**src/rtl/fetch_if_id_stage.sv**
```systemverilog
// Instruction fetch with one outstanding imem request, a 1-entry skid
// buffer and the IF/ID register feeding the decode-stage controller.
module fetch_if_id_stage #(
   parameter logic [31:0] RESET_PC  = 32'h0000_0000,
   parameter logic [31:0] NOP_INSTR = 32'h0000_0013
) (
   input  logic        clk,
   input  logic        reset_n,
   output logic        imem_req,
   output logic [31:0] imem_addr,
   input  logic        imem_ready,
   input  logic        imem_rvalid,
   input  logic [31:0] imem_rdata,
   input  logic        stall_d,
   input  logic        redirect_e,
   input  logic [31:0] pc_target_e,
   output logic        valid_d,
   output logic [31:0] instr_d,
   output logic [31:0] pc_d,
   output logic [31:0] pc_plus4_d,
   output logic [6:0]  op_d,
   output logic [2:0]  funct3_d,
   output logic        funct7b5_d,
   output logic [4:0]  rs1_d,
   output logic [4:0]  rs2_d,
   output logic [4:0]  rd_d
);

   typedef enum logic [1:0] {
      IDLE = 2'd0,
      REQ  = 2'd1,
      WAIT = 2'd2
   } state_t;

   state_t      state_q, state_n;
   logic [31:0] pc_f_q, pc_f_n;
   logic [31:0] rsp_pc_q, rsp_pc_n;
   logic        drop_q, drop_n;
   logic        skid_v_q, skid_v_n;
   logic [31:0] skid_instr_q, skid_instr_n;
   logic [31:0] skid_pc_q, skid_pc_n;
   logic        valid_q, valid_n;
   logic [31:0] instr_q, instr_n;
   logic [31:0] pc_d_q, pc_d_n;

   logic        accept;
   logic        rsp;
   logic        rsp_use;
   logic        outstanding;
   logic        unused_tgt;

   // low target bits are forced to zero, so they are never looked at
   assign unused_tgt = ^pc_target_e[1:0];

   assign imem_req    = (state_q == REQ) && !skid_v_q;
   assign imem_addr   = pc_f_q;
   assign accept      = imem_req && imem_ready;
   assign rsp         = (state_q == WAIT) && imem_rvalid;
   assign rsp_use     = rsp && !drop_q && !redirect_e;
   assign outstanding = accept || ((state_q == WAIT) && !imem_rvalid);

   // fetch FSM next state; a redirect never changes the request protocol
   always_comb begin
      state_n = state_q;
      unique case (state_q)
         IDLE: state_n = REQ;
         REQ: begin
            if (accept) begin
               state_n = WAIT;
            end
         end
         WAIT: begin
            if (imem_rvalid) begin
               state_n = REQ;
            end
         end
         default: state_n = IDLE;
      endcase
   end

   // fetch PC, PC of the in-flight request and the drop flag
   always_comb begin
      pc_f_n   = pc_f_q;
      rsp_pc_n = rsp_pc_q;
      drop_n   = drop_q;
      if (accept) begin
         rsp_pc_n = pc_f_q;
      end
      if (rsp) begin
         drop_n = 1'b0;
      end
      if (redirect_e) begin
         pc_f_n = {pc_target_e[31:2], 2'b00};
         if (outstanding) begin
            drop_n = 1'b1;
         end
      end else if (accept) begin
         pc_f_n = pc_f_q + 32'd4;
      end
   end

   // IF/ID register and skid buffer: flush > stall > skid > response > bubble
   always_comb begin
      valid_n      = valid_q;
      instr_n      = instr_q;
      pc_d_n       = pc_d_q;
      skid_v_n     = skid_v_q;
      skid_instr_n = skid_instr_q;
      skid_pc_n    = skid_pc_q;
      if (redirect_e) begin
         valid_n  = 1'b0;
         instr_n  = NOP_INSTR;
         skid_v_n = 1'b0;
      end else if (stall_d) begin
         if (rsp_use) begin
            skid_v_n     = 1'b1;
            skid_instr_n = imem_rdata;
            skid_pc_n    = rsp_pc_q;
         end
      end else if (skid_v_q) begin
         valid_n  = 1'b1;
         instr_n  = skid_instr_q;
         pc_d_n   = skid_pc_q;
         skid_v_n = 1'b0;
      end else if (rsp_use) begin
         valid_n = 1'b1;
         instr_n = imem_rdata;
         pc_d_n  = rsp_pc_q;
      end else begin
         valid_n = 1'b0;
         instr_n = NOP_INSTR;
      end
   end

   // state registers
   always_ff @(posedge clk or negedge reset_n) begin
      if (!reset_n) begin
         state_q      <= IDLE;
         pc_f_q       <= RESET_PC;
         rsp_pc_q     <= RESET_PC;
         drop_q       <= 1'b0;
         skid_v_q     <= 1'b0;
         skid_instr_q <= NOP_INSTR;
         skid_pc_q    <= 32'd0;
         valid_q      <= 1'b0;
         instr_q      <= NOP_INSTR;
         pc_d_q       <= 32'd0;
      end else begin
         state_q      <= state_n;
         pc_f_q       <= pc_f_n;
         rsp_pc_q     <= rsp_pc_n;
         drop_q       <= drop_n;
         skid_v_q     <= skid_v_n;
         skid_instr_q <= skid_instr_n;
         skid_pc_q    <= skid_pc_n;
         valid_q      <= valid_n;
         instr_q      <= instr_n;
         pc_d_q       <= pc_d_n;
      end
   end

   assign valid_d    = valid_q;
   assign instr_d    = instr_q;
   assign pc_d       = pc_d_q;
   assign pc_plus4_d = pc_d_q + 32'd4;
   assign op_d       = instr_q[6:0];
   assign funct3_d   = instr_q[14:12];
   assign funct7b5_d = instr_q[30];
   assign rs1_d      = instr_q[19:15];
   assign rs2_d      = instr_q[24:20];
   assign rd_d       = instr_q[11:7];

endmodule

```
**config.mk**
```make
export PLATFORM = ihp-sg13g2
export DESIGN_NAME = fetch_if_id_stage
export DESIGN_NICKNAME = d
export VERILOG_FILES = /design/src/rtl/fetch_if_id_stage.sv
export SDC_FILE = /design/constraint.sdc
export NUM_CORES = 1
export LEC_CHECK = 0
export BUFFER_PORTS_ARGS = -buffer_cell sg13g2_buf_2
export CELL_PAD_IN_SITES_DETAIL_PLACEMENT = 0
export CELL_PAD_IN_SITES_GLOBAL_PLACEMENT = 1
export CORE_AREA = 17 17 287 290
export CTS_BUF_LIST = sg13g2_buf_4
export CTS_CLUSTER_DIAMETER = 60
export DETAILED_ROUTE_END_ITERATION = 6
export DIE_AREA = 0 0 304 307
export GPL_ROUTABILITY_DRIVEN = 0
export PLACE_DENSITY_LB_ADDON = 0.1
export SYNTH_ARGS = -nofsm -noshare
export SYNTH_HDL_FRONTEND = slang
export SYNTH_SLANG_ARGS = --single-unit
```
**constraint.sdc**
```tcl
create_clock -name clk -period 1.3 [get_ports clk]
set_input_delay 0.065 -clock clk [delete_from_list [all_inputs] [get_ports clk]]
set_output_delay 0.065 -clock clk [all_outputs]
set_load 0.05 [all_outputs]
```
# Yosys cells after proc, flatten, opt, wreduce, memory -nomap -nowiden
# Index checks and enable logic that the tools add are counted.
[word_totals] register_bits=197 latch_bits=0 ramBits=0 mem_bits_ro=0 inputBits=70 out_inout_bits=156 mem_count=0
[op_classes] addsub=2 mul=0 n_div=0 n_lt_le_gt_ge=0 eq_ne=6 shift=0 n_mux=21 bitwise=2 reduce_logical=17
[ops] operator="32-bit 2-to-1 mux" n=8
[ops] operator="32-bit by 3-bit adder with 32-bit output, second input constant" n=2
[ops] operator="1-bit 2-to-1 mux" n=10
[ops] operator="1-bit logical AND" n=6
[ops] operator="2-bit case mux with 3 select lines" n=1
[ops] operator="3-bit AND reduction" n=2
[ops] operator="1-bit zero test" n=4
[ops] operator="2-bit 2-to-1 mux" n=2
[ops] operator="2-bit != test, second input constant" n=2
[ops] operator="2-bit nonzero test" n=2
[ops] operator="3-bit by 1-bit != test with 1-bit output, second input constant" n=1
[ops] operator="2-bit by 1-bit == test with 1-bit output, second input constant" n=1
[ops] operator="2-bit == test, second input constant" n=1
[ops] operator="2-bit zero test" n=1
[ops] operator="2-bit by 1-bit != test with 1-bit output, second input constant" n=1
[ops] operator="1-bit inverter" n=2
[ops] operator="2-bit AND reduction" n=1
[ops] operator="1-bit logical OR" n=1

# Longest topological paths before layout
# Gate-level depths: netlist (run 1).
[logic_depth] depth_word=8 depth_mapped=8

# Worst setup path after synthesis (run 1)
# OpenSTA, ideal clock, no wires.
[synth_timing] path_type="register to output" startpoint="register pc_d_q[2], in the netlist pc_d[2]" endpoint="output port pc_plus4_d[27]" t_arrival_ps=1594 setup_slack_ps=-359 stages_incl_launch_ff=9 path_buffers=3 path_cell_list="dfrbpq_1 and4_1 buf_2 and4_1 buf_2 and3_1 buf_2 nand4_1 xnor2_1"
[synth_via] elab_chain_cells=1
[synth_rtl] element="start, declared" line_no="44" text="logic [31:0] pc_d_q, pc_d_n;"
[synth_rtl] element="start signal, assigned" line_no="158" text="pc_d_q <= pc_d_n;"
[synth_rtl] element="32-bit by 3-bit adder with 32-bit output" line_no="165" text="assign pc_plus4_d = pc_d_q + 32'd4;"
[synth_rtl] element="end, declared" line_no="20" text="output logic [31:0] pc_plus4_d,"
# Every way passes these cells.

# Final worst setup path (run 1)
[layout_timing] startpoint="register pc_d_q[5], in the netlist pc_d[5]" endpoint="output port pc_plus4_d[31]"
# Same word-level chain as after synthesis.

==> metrics.md, run 1 <==
| Metric | Value |
|---|---|
| Die height | 307 um |
| Root Buffer | buf_4 |
| Die Area | 0.0933 mm2 |
| Max incr delay on CP | 0.19 ns |
| Failing checks | fanout limit, setup timing |
| Max-slew violation count | 0 |
| Pwr dens | 771 mW/mm2 |
| Largest cells by area after synthesis | dfrbpq_1, mux2_1, nand2_1 |
| Num CTS Buffers | 49 |
| Cell count after placement | 1201 |
| Worst Hold Class | input pin to async pin |
| DRT Wirelength | 41.0 mm |
| Area Growth Syn to Fin | 32.0% |
| Tmin final | 1.63 ns |
| Layout fillers | 4873 |
| Max-fanout violation count | 1 |
| Critical Path Slowest Stage Cell | dfrbpq_2 |
| Cell leakage power | 3270 nW |
| Post-Syn Area | 0.0165 mm2 |
| Synth top area share | 56.0% |
| Synth Flop Type | dfrbpq_1 |
| Area of the multi-input gates | 0.00650 mm2 |
| Crit. End Element | output port |
| Max-cap viol count | 0 |
| R2R cell count | 6 |
| Clock Pin Slew Worst Setup and Hold Paths | 0.05 ns |
| GRT Util Overall | 5.74% |
| Wl on Metal2 | 21.1 mm |
| Syn Inst Count | 887 |
| DRC marker count from the first detailed-route iteration | 211 |
| Post-synth top area cell | dfrbpq_1 |
| Final std cell area, no fill | 0.0218 mm2 |
| Ratio of cells with drive above 1 in the final layout | 27.6% |
| Setup Viol. Count Final | 24 |
| Initial antenna violation count | 0 |
| CP max FO | 6 |
| 1st-pass router iterations | 4 |
| FF/Latch Area | 0.00930 mm2 |
| Synth cell types | 32 |
| Clock skew | 0.00972 ns |
| Final Cycle Share | 126% |
| Required @ worst endpoint | 1.24 ns |
| Synthesized flop and latch total | 189 |
| DRC viols | 0 |
| Final worst slack | -0.335 ns |
| Post-DP HPWL | 32.3 mm |
| Slew headroom | 89.9% |
| Worst path cell trace | and4_1 > and4_2 > nand3_1 > buf_4 > nor4_2 > xor2_1 > buf_8 |
| Initial Utilization | 22.9% |
| Register area share after synthesis | 56.0% |
| Worst hold slack | 0.0905 ns |
| CP top delay family | simple AND/OR/NAND/NOR gates |
| Grt ovf | 0 |
| Final Hold Viols | 0 |
| Area share of xor/xnor cells in the synthesized design | 4.57% |
| Worst-skew pair later-pin latency | 0.42 ns |
| Vias in the first global route | 8183 |
| Row count | 71 |
| Clock sink count | 189 |
| Setup TNS | -6.23 ns |
| CP bufs+invs | 2 |
| Area fraction in and, or, nand and nor cells after synthesis | 14.6% |
| Antenna Cells | 0 |
| Multiplexer area fraction after synthesis | 10.3% |
| Die span in x | 304 um |
| Antenna-violating nets left | 0 |
| Compound-Gate Fraction of Synth Area | 8.91% |
| Core ar. | 0.0723 mm2 |
| DR WL Metal3 | 19.8 mm |
| CTS max path bufs | 3 |
| Critical path class | register to output port |
| TritonCTS clock tree | done |
| Vias post-DR | 7334 |
| Worst EP arrival | 1.57 ns |
| Avg Inst Size Synth | 18.6 um2 |
| Routed length on Metal4 | 64 um |
| Wire per inst | 30.5 um |
| Util after Layout | 30.2% |
| H-tree depth reported by CTS | 5 |
| Vias per cell | 5.47 |
| TAP cells | 0 |
| Combinational family with the most area after synthesis | simple AND/OR/NAND/NOR gates |
| Crit path depth | 7 |
| Synth warn | 1 |
| Dpl cell area | 0.0193 mm2 |
| Fmax | 612 MHz |
| RSZ-0062 raised after global routing | yes |
| Nets@finish | 1406 |
| Worst vdd rail ir drop | 9.97 mV |
| Io pins | 226 |
| Cell Count, Final, Fillers Out | 1341 |
| Outcome | finished with violations |
| Worst Tran Pin Value | 0.253 ns |
| Port bufs | 217 |
| CP startpoint kind | register |
| First-pass GRT wire length | 60.5 mm |
| Largest net degree at the start of global routing | 17 |
## power breakdown
group,internal (W),switching [W],total [W]
registers,0.00936,0.000494,0.00986
logic,0.00181,0.00227,0.00408
clock network,0.00140,0.00148,0.00288
## what timing repair did
action | 4_1_cts | 5_1_grt
hold buffers | 66 | 0
hold endpoints to repair | 99 | 0
setup buffers | 7 | 11
pin swaps | 7 | 9
resized for setup | 51 | 43
endpoints found under the setup margin | 26 | 80
## registers in the layout (all words and copies together) (netlist names)
register / cells
instr_d: 32
skid_instr_q: 32
imem_addr: 30
pc_d: 30
rsp_pc_q: 30
skid_pc_q: 30
state_q: 2
drop_q: 1
skid_v_q: 1
valid_d: 1
## logic make-up (layout without fill, tap and decap cells)
group	Yosys count	after routing
xor gates and xnor gates	52	52
buffers and inverters	113	562
muxes	94	94
and+or+nand+nor	278	278
AOI/OAI and AO/OA	160	160
DFF	189	189
other	1	6
## cell usage in the layout, fill, tap and decap left out, types with 4 or more instances in the layout
master,count
buf_8,25
dlygate4sd3_1,66
nand2_1,109
nand2_2,8
dfrbpq_2,20
buf_1,159
nand3_1,17
nor2b_1,62
xnor2_1,32
tielo,6
buf_2,224
inv_1,21
and4_1,5
a21oi_1,62
buf_4,66
a21o_1,5
nor4_2,5
nor3_2,8
xor2_1,20
nand4_1,14
dfrbpq_1,169
mux2_1,94
nor2_2,4
and2_1,8
nor2_1,16
o21ai_1,92
## layout make-up
type	count	area share (%)
tie cells	6	0.200
inverters	14	0.349
clock buffers	49	3.26
multi-input cells	584	29.8
repair buffers	492	23.6
clock inverters	7	0.175
flip-flops and latches	189	42.6
## path summary, 6_finish.rpt
path,from,to,slack [ns]
max,pc_d[5],pc_plus4_d[31],-0.33
min,reset_n,instr_d[25],0.09
max reg2reg,imem_addr[11],imem_addr[20],0.07
min reg2reg,instr_d[1],instr_d[1],0.29
max in group asynchronous,reset_n,rsp_pc_q[14],0.85
min in group clk,imem_ready,imem_addr[2],0.13
## synthesized netlist by cell type (10+ instances only)
| cell | instances |
|---|---|
| xnor2_1 | 32 |
| buf_2 | 24 |
| dfrbpq_1 | 189 |
| buf_1 | 68 |
| nor3_1 | 10 |
| nand4_1 | 14 |
| o21ai_1 | 92 |
| mux2_1 | 94 |
| nand3_1 | 17 |
| xor2_1 | 20 |
| nor2b_1 | 62 |
| nor2_1 | 20 |
| a21oi_1 | 62 |
| inv_1 | 14 |
| nand2_1 | 117 |
## stage by stage
step	power (W)	setup slack [ns]
after floorplan	0.0123	-0.231
after global placement	0.0137	0.00830
after detailed placement	0.0137	0.00915
after CTS	0.0169	-0.419
after global routing	0.0177	-0.530
final	0.0168	-0.335
## per-layer routing
layer	GRT usage (%)	part of all wire, %	vias to the layer above
Metal4	0	0.16	2
Metal2	12.9	51	3270
Metal5	0	0.19	-
Metal3	10.3	48	27
Metal1	-	-	4035
No activity file was read; power rests on OpenSTA's default activity.
==> run 2, diff against run 1 <==
- clock period: 1.3 -> 2 ns (I/O delays scaled with it)
==> metrics.md, run 2 (synthesis gave the netlist of run 1 again) <==
| Metric | Value |
|---|---|
| Cell count after placement | 1127 (-6.2%) |
| Ratio of cells with drive above 1 in the final layout | 23.0% (-4.6 points) |
| Initial antenna violation count | 0 (unchanged) |
| FF/Latch Area | 0.00926 mm2 (-0.33%) |
| H-tree depth reported by CTS | 5 (unchanged) |
| RSZ-0062 raised after global routing | no |
| Port bufs | 217 (unchanged) |
| Max-cap viol count | 0 (unchanged) |
| Vias in the first global route | 7923 (-3.2%) |
| Setup Viol. Count Final | 0 (-100%) |
| Util after Layout | 28.3% (-1.9 points) |
| First-pass GRT wire length | 59.1 mm (-2.3%) |
| Clock sink count | 189 (unchanged) |
| Row count | 71 (unchanged) |
| Fmax | 546 MHz |
| Grt ovf | 0 (unchanged) |
| TAP cells | 0 (unchanged) |
| Clock Pin Slew Worst Setup and Hold Paths | 0.05 ns (about the same) |
| Worst Tran Pin Value | 0.415 ns (+0.162 ns) |
| Area of the multi-input gates | 0.00636 mm2 (-2.2%) |
| Worst vdd rail ir drop | 24.4 mV (+140%) |
| Worst Hold Class | input pin to register |
| Vias per cell | 5.75 (+5.1%) |
| Final Cycle Share | 91.6% |
| DRT Wirelength | 39.8 mm (-2.8%) |
| CTS max path bufs | 3 (unchanged) |
| Pwr dens | 519 mW/mm2 (-33%) |
| GRT Util Overall | 5.60% (-0.14 points) |
| Wl on Metal2 | 19.7 mm (-6.4%) |
| Tmin final | 1.83 ns |
| Vias post-DR | 7172 (-2.2%) |
| Nets@finish | 1317 (-6.3%) |
| Crit. End Element | output port |
| Area Growth Syn to Fin | 23.9% |
| Antenna-violating nets left | 0 (unchanged) |
| Core ar. | 0.0723 mm2 (unchanged) |
| Setup TNS | 0 ns (+6.23 ns) |
| Cell leakage power | 3340 nW (+2.0%) |
| Hold depth | 4 |
| Required @ worst endpoint | 1.90 ns (+0.66 ns) |
| DRC marker count from the first detailed-route iteration | 283 (+34%) |
| Wire per inst | 31.9 um (+4.4%) |
| Root Buffer | buf_4 |
| CP startpoint kind | register |
| Die height | 307 um (unchanged) |
| Die Area | 0.0933 mm2 (unchanged) |
| Io pins | 226 (unchanged) |
| Clock skew | 0.00765 ns (-0.00208 ns) |
| DR WL Metal3 | 19.9 mm (+0.99%) |
| Layout fillers | 4896 (+0.47%) |
| Num CTS Buffers | 49 (unchanged) |
| DRC viols | 0 (unchanged) |
| Initial Utilization | 22.9% (unchanged) |
| Critical path class | register to output port |
| Routed length on Metal4 | 144 um (+130%) |
| Failing checks | fanout limit |
| Tot Pwr | 0.0106 W (-37%) |
| Die span in x | 304 um (unchanged) |
| Max-fanout violation count | 1 (unchanged) |
| Post-DP HPWL | 31.6 mm (-2.2%) |
| Max-slew violation count | 0 (unchanged) |
| Commonest non-fill, non-tap cell in the layout | buf_2 |
| Antenna Cells | 0 (unchanged) |
| Worst-skew pair later-pin latency | 0.42 ns (about the same) |
| CP max FO | 7 (+1) |
| Final Hold Viols | 0 (unchanged) |
| R2R cell count | 7 (+1) |
| Largest net degree at the start of global routing | 17 (unchanged) |
| Outcome | finished with violations |
| Slew headroom | 83.4% (-6.5 points) |
| 1st-pass router iterations | 6 (+2) |
| TritonCTS clock tree | done |
| Worst hold slack | 0.0495 ns (-0.0409 ns) |
| Cell Count, Final, Fillers Out | 1248 (-6.9%) |
| Most frequent cells in the layout | buf_2, dfrbpq_1, nand2_1, buf_1, mux2_1 |
| Worst EP arrival | 1.73 ns (+0.16 ns) |
## run 2: worst max-delay path: stages (launching register included)
cell and delay (ns):
dfrbpq_2 0.22, and4_2 0.22, and4_2 0.25, nand3_1 0.10, buf_4 0.12, nor4_2 0.12, xor2_1 0.18, buf_8 0.12
## run 2: cell type report
cell class / instances / share of cell area (%)
multi-input combinational: 584 / 31.1
inverter: 14 / 0.372
tie: 6 / 0.213
clock buffer: 49 / 3.48
timing repair buffer: 403 / 19.5
sequential: 189 / 45.3
clock inverter: 3 / 0.0798
## run 2: metrics by stage
stage               instance area, um2  setup WS, ns
finish                           20500         0.167
floorplan                        16600         0.306
global placement                 18600         0.405
detailed placement               18600         0.376
global route                     20500       0.00614
CTS                              20400        0.0286
## run 2: final timing paths
check                              endpoint        from  slack (ns)
min                           imem_addr[31]  redirect_e        0.05
min reg2reg                      instr_d[1]  instr_d[1]        0.29
max                          pc_plus4_d[31]     pc_d[4]        0.17
min in group asynchronous  skid_instr_q[23]     reset_n        0.26
max in group asynchronous        instr_d[5]     reset_n        1.04
max reg2reg                          drop_q    skid_v_q        0.35
## run 2: timing repair
item                                    CTS  global route
pin swaps                                 0             4
cloned                                    0             0
setup buffers                             0             3
endpoints found under the hold margin   100             1
hold buffers                             65             1
resized for setup                         4            10
endpoints found under the setup margin    8            13
## run 2: routing by layer
layer	track usage [%]	vias up	share of wire, %
Metal1	-	3832	-
Metal2	12.3	3323	50
Metal3	10.3	17	50
Metal4	0	0	0.36
Metal5	0	-	0
## run 2: power breakdown
part	internal [W]	switching, W
combinational	0.000945	0.00132
clock	0.000903	0.000946
sequential	0.00608	0.000433
total	0.00793	0.00270
==> run 3, diff against run 2 <==
- GPL_TIMING_DRIVEN: not set -> 0
==> metrics.md, run 3 (synthesis gave the netlist of run 1 again) <==
| Metric | Value |
|---|---|
| DRT Wirelength | 46.0 mm (+15%) |
| FF/Latch Area | 0.00927 mm2 (about the same) |
| Area Growth Syn to Fin | 27.5% |
| Initial antenna violation count | 0 (unchanged) |
| Vias in the first global route | 8371 (+5.7%) |
| Clock sink count | 189 (unchanged) |
| Hold depth | 5 (+1) |
| Worst Tran Pin Value | 0.324 ns (-0.0916 ns) |
| Fmax | 531 MHz (-2.7%) |
| Ratio of cells with drive above 1 in the final layout | 23.6% (+0.63 points) |
| Final Hold Viols | 0 (unchanged) |
| Largest net degree at the start of global routing | 17 (unchanged) |
| Outcome | finished with violations |
| H-tree depth reported by CTS | 5 (unchanged) |
| Routed length on Metal4 | 168 um (+17%) |
| Worst r2r src | state_q[1] |
| Wire per inst | 35.0 um (+9.8%) |
| GRT Util Overall | 6.46% (+0.86 points) |
| Pwr dens | 508 mW/mm2 (-2.1%) |
| DRC marker count from the first detailed-route iteration | 224 (-21%) |
| Most frequent cells in the layout | buf_2, dfrbpq_1, buf_1, nand2_1, mux2_1 |
| Worst vdd rail ir drop | 4.20 mV (-83%) |
| Slew headroom | 87.1% (+3.7 points) |
| TritonCTS clock tree | done |
| Worst hold slack | 0.0657 ns (+0.0162 ns) |
| Worst EP arrival | 1.78 ns (+0.05 ns) |
| Clock skew | 0.00869 ns (+0.00104 ns) |
| CP startpoint kind | register |
| Reg2Reg Setup Slack | 0.29 ns (-0.06 ns) |
| Row count | 71 (unchanged) |
| Root Buffer | buf_4 |
| Nets@finish | 1381 (+4.9%) |
| DRC viols | 0 (unchanged) |
| Antenna Cells | 0 (unchanged) |
| R2R cell count | 8 (+1) |
| Antenna-violating nets left | 0 (unchanged) |
| Grt ovf | 0 (unchanged) |
| First-pass GRT wire length | 66.4 mm (+12%) |
| Num CTS Buffers | 49 (unchanged) |
| Worst Hold Endpoint | instr_d[0] |
| Util after Layout | 29.2% (+0.83 points) |
| Clock Pin Slew Worst Setup and Hold Paths | 0.05 ns (about the same) |
| Cell Count, Final, Fillers Out | 1312 (+5.1%) |
| Die height | 307 um (unchanged) |
| TAP cells | 0 (unchanged) |
| Commonest non-fill, non-tap cell in the layout | buf_2 |
| Vias post-DR | 7406 (+3.3%) |
| Max-slew violation count | 0 (unchanged) |
| Crit. End Element | output port |
| Min-delay src | stall_d |
| Required @ worst endpoint | 1.90 ns (about the same) |
| Final Cycle Share | 94.2% (+2.6 points) |
| Failing checks | fanout limit |
| Area of the multi-input gates | 0.00637 mm2 (+0.17%) |
| Critical path class | register to output port |
| Core ar. | 0.0723 mm2 (unchanged) |
| CP max FO | 6 (-1) |
| Cell leakage power | 3300 nW (-1.2%) |
| Cell count after placement | 1185 (+5.1%) |
| RSZ-0062 raised after global routing | yes |
| CTS max path bufs | 3 (unchanged) |
| Max-fanout violation count | 1 (unchanged) |
| Port bufs | 216 (-0.46%) |
| DR WL Metal3 | 21.7 mm (+9.0%) |
| Worst R2R End | skid_instr_q[30] |
| Io pins | 226 (unchanged) |
| Worst-skew pair later-pin latency | 0.41 ns (about the same) |
| Max-cap viol count | 0 (unchanged) |
| Die Area | 0.0933 mm2 (unchanged) |
| Layout fillers | 4931 (+0.71%) |
| Tmin final | 1.88 ns (+0.0511 ns) |
| Setup Viol. Count Final | 0 (unchanged) |
| Initial Utilization | 22.9% (unchanged) |
| Worst Hold Class | input pin to register |
| Vias per cell | 5.64 (-1.8%) |
| Wl on Metal2 | 24.1 mm (+22%) |
| Die span in x | 304 um (unchanged) |
| 1st-pass router iterations | 4 (-2) |
| Post-DP HPWL | 36.5 mm (+16%) |
==> run 3: cell type report <==
cell class / instances / share of cell area (%)
tie cells: 6 / 0.207
repair buffers: 368 / 17.6
multi-input cells: 584 / 30.2
clock buffers: 49 / 3.38
plain buffers: 99 / 4.18
flip-flops and latches: 189 / 44.0
inverters: 14 / 0.362
clock inverters: 3 / 0.0775
==> run 3: metrics by stage <==
stage	instance area (um2)	TNS, ns	power (W)	setup slack, ns
2_1_floorplan	16600	0	0.00797	0.306
3_3_place_gp	18500	-179.19	0.00885	-1.05
3_5_place_dp	19100	0	0.00886	0.0922
4_1_cts	20900	0	0.0108	0.00611
5_1_grt	21100	-0.115	0.0112	-0.0511
6_report	21100	0	0.0107	0.116
==> run 3: how the worst max path moves through the flow <==
stage	start	to	slack, ns	cells past startpoint
global route	pc_d[3]	pc_plus4_d[16]	-0.05	8
finish	pc_d[3]	pc_plus4_d[31]	0.12	9
floorplan	pc_d[2]	pc_plus4_d[27]	0.31	8
CTS	pc_d[4]	pc_plus4_d[27]	0.006	9
global placement	reset_n	pc_d[16]	-1.05	1
detailed placement	state_q[1]	skid_pc_q[12]	0.09	8
==> run 3: routing by layer <==
| metal | part of all wire (%) | vias up | track usage [%] |
|---|---|---|---|
| Metal1 | - | 3960 | - |
| Metal5 | 0 | - | 0 |
| Metal2 | 52 | 3427 | 15.1 |
| Metal4 | 0.37 | 0 | 0 |
| Metal3 | 47 | 19 | 11.2 |
==> run 3: critical path, stage by stage, from the launching register on <==
cell and delay [ns]:
dfrbpq_2 0.21, and4_1 0.18, buf_8 0.08, and4_1 0.16
buf_8 0.09, nand3_1 0.08, buf_4 0.11, nor4_2 0.15
xor2_1 0.17, buf_8 0.12
==> run 3: repair_timing <==
| item | 4_1_cts | 5_1_grt |
|---|---|---|
| hold endpoints to repair | 98 | 0 |
| setup endpoints to repair | 11 | 44 |
| hold buffers | 63 | 0 |
| pin swaps | 0 | 5 |
| resized for setup | 7 | 18 |
| setup buffers | 2 | 10 |
==> run 3: power breakdown <==
group | switching (W) | total [W] | internal [W]
clock network | 0.000952 | 0.00186 | 0.000903
registers | 0.000424 | 0.00650 | 0.00608
logic | 0.00136 | 0.00234 | 0.000988
total | 0.00273 | 0.0107 | 0.00797
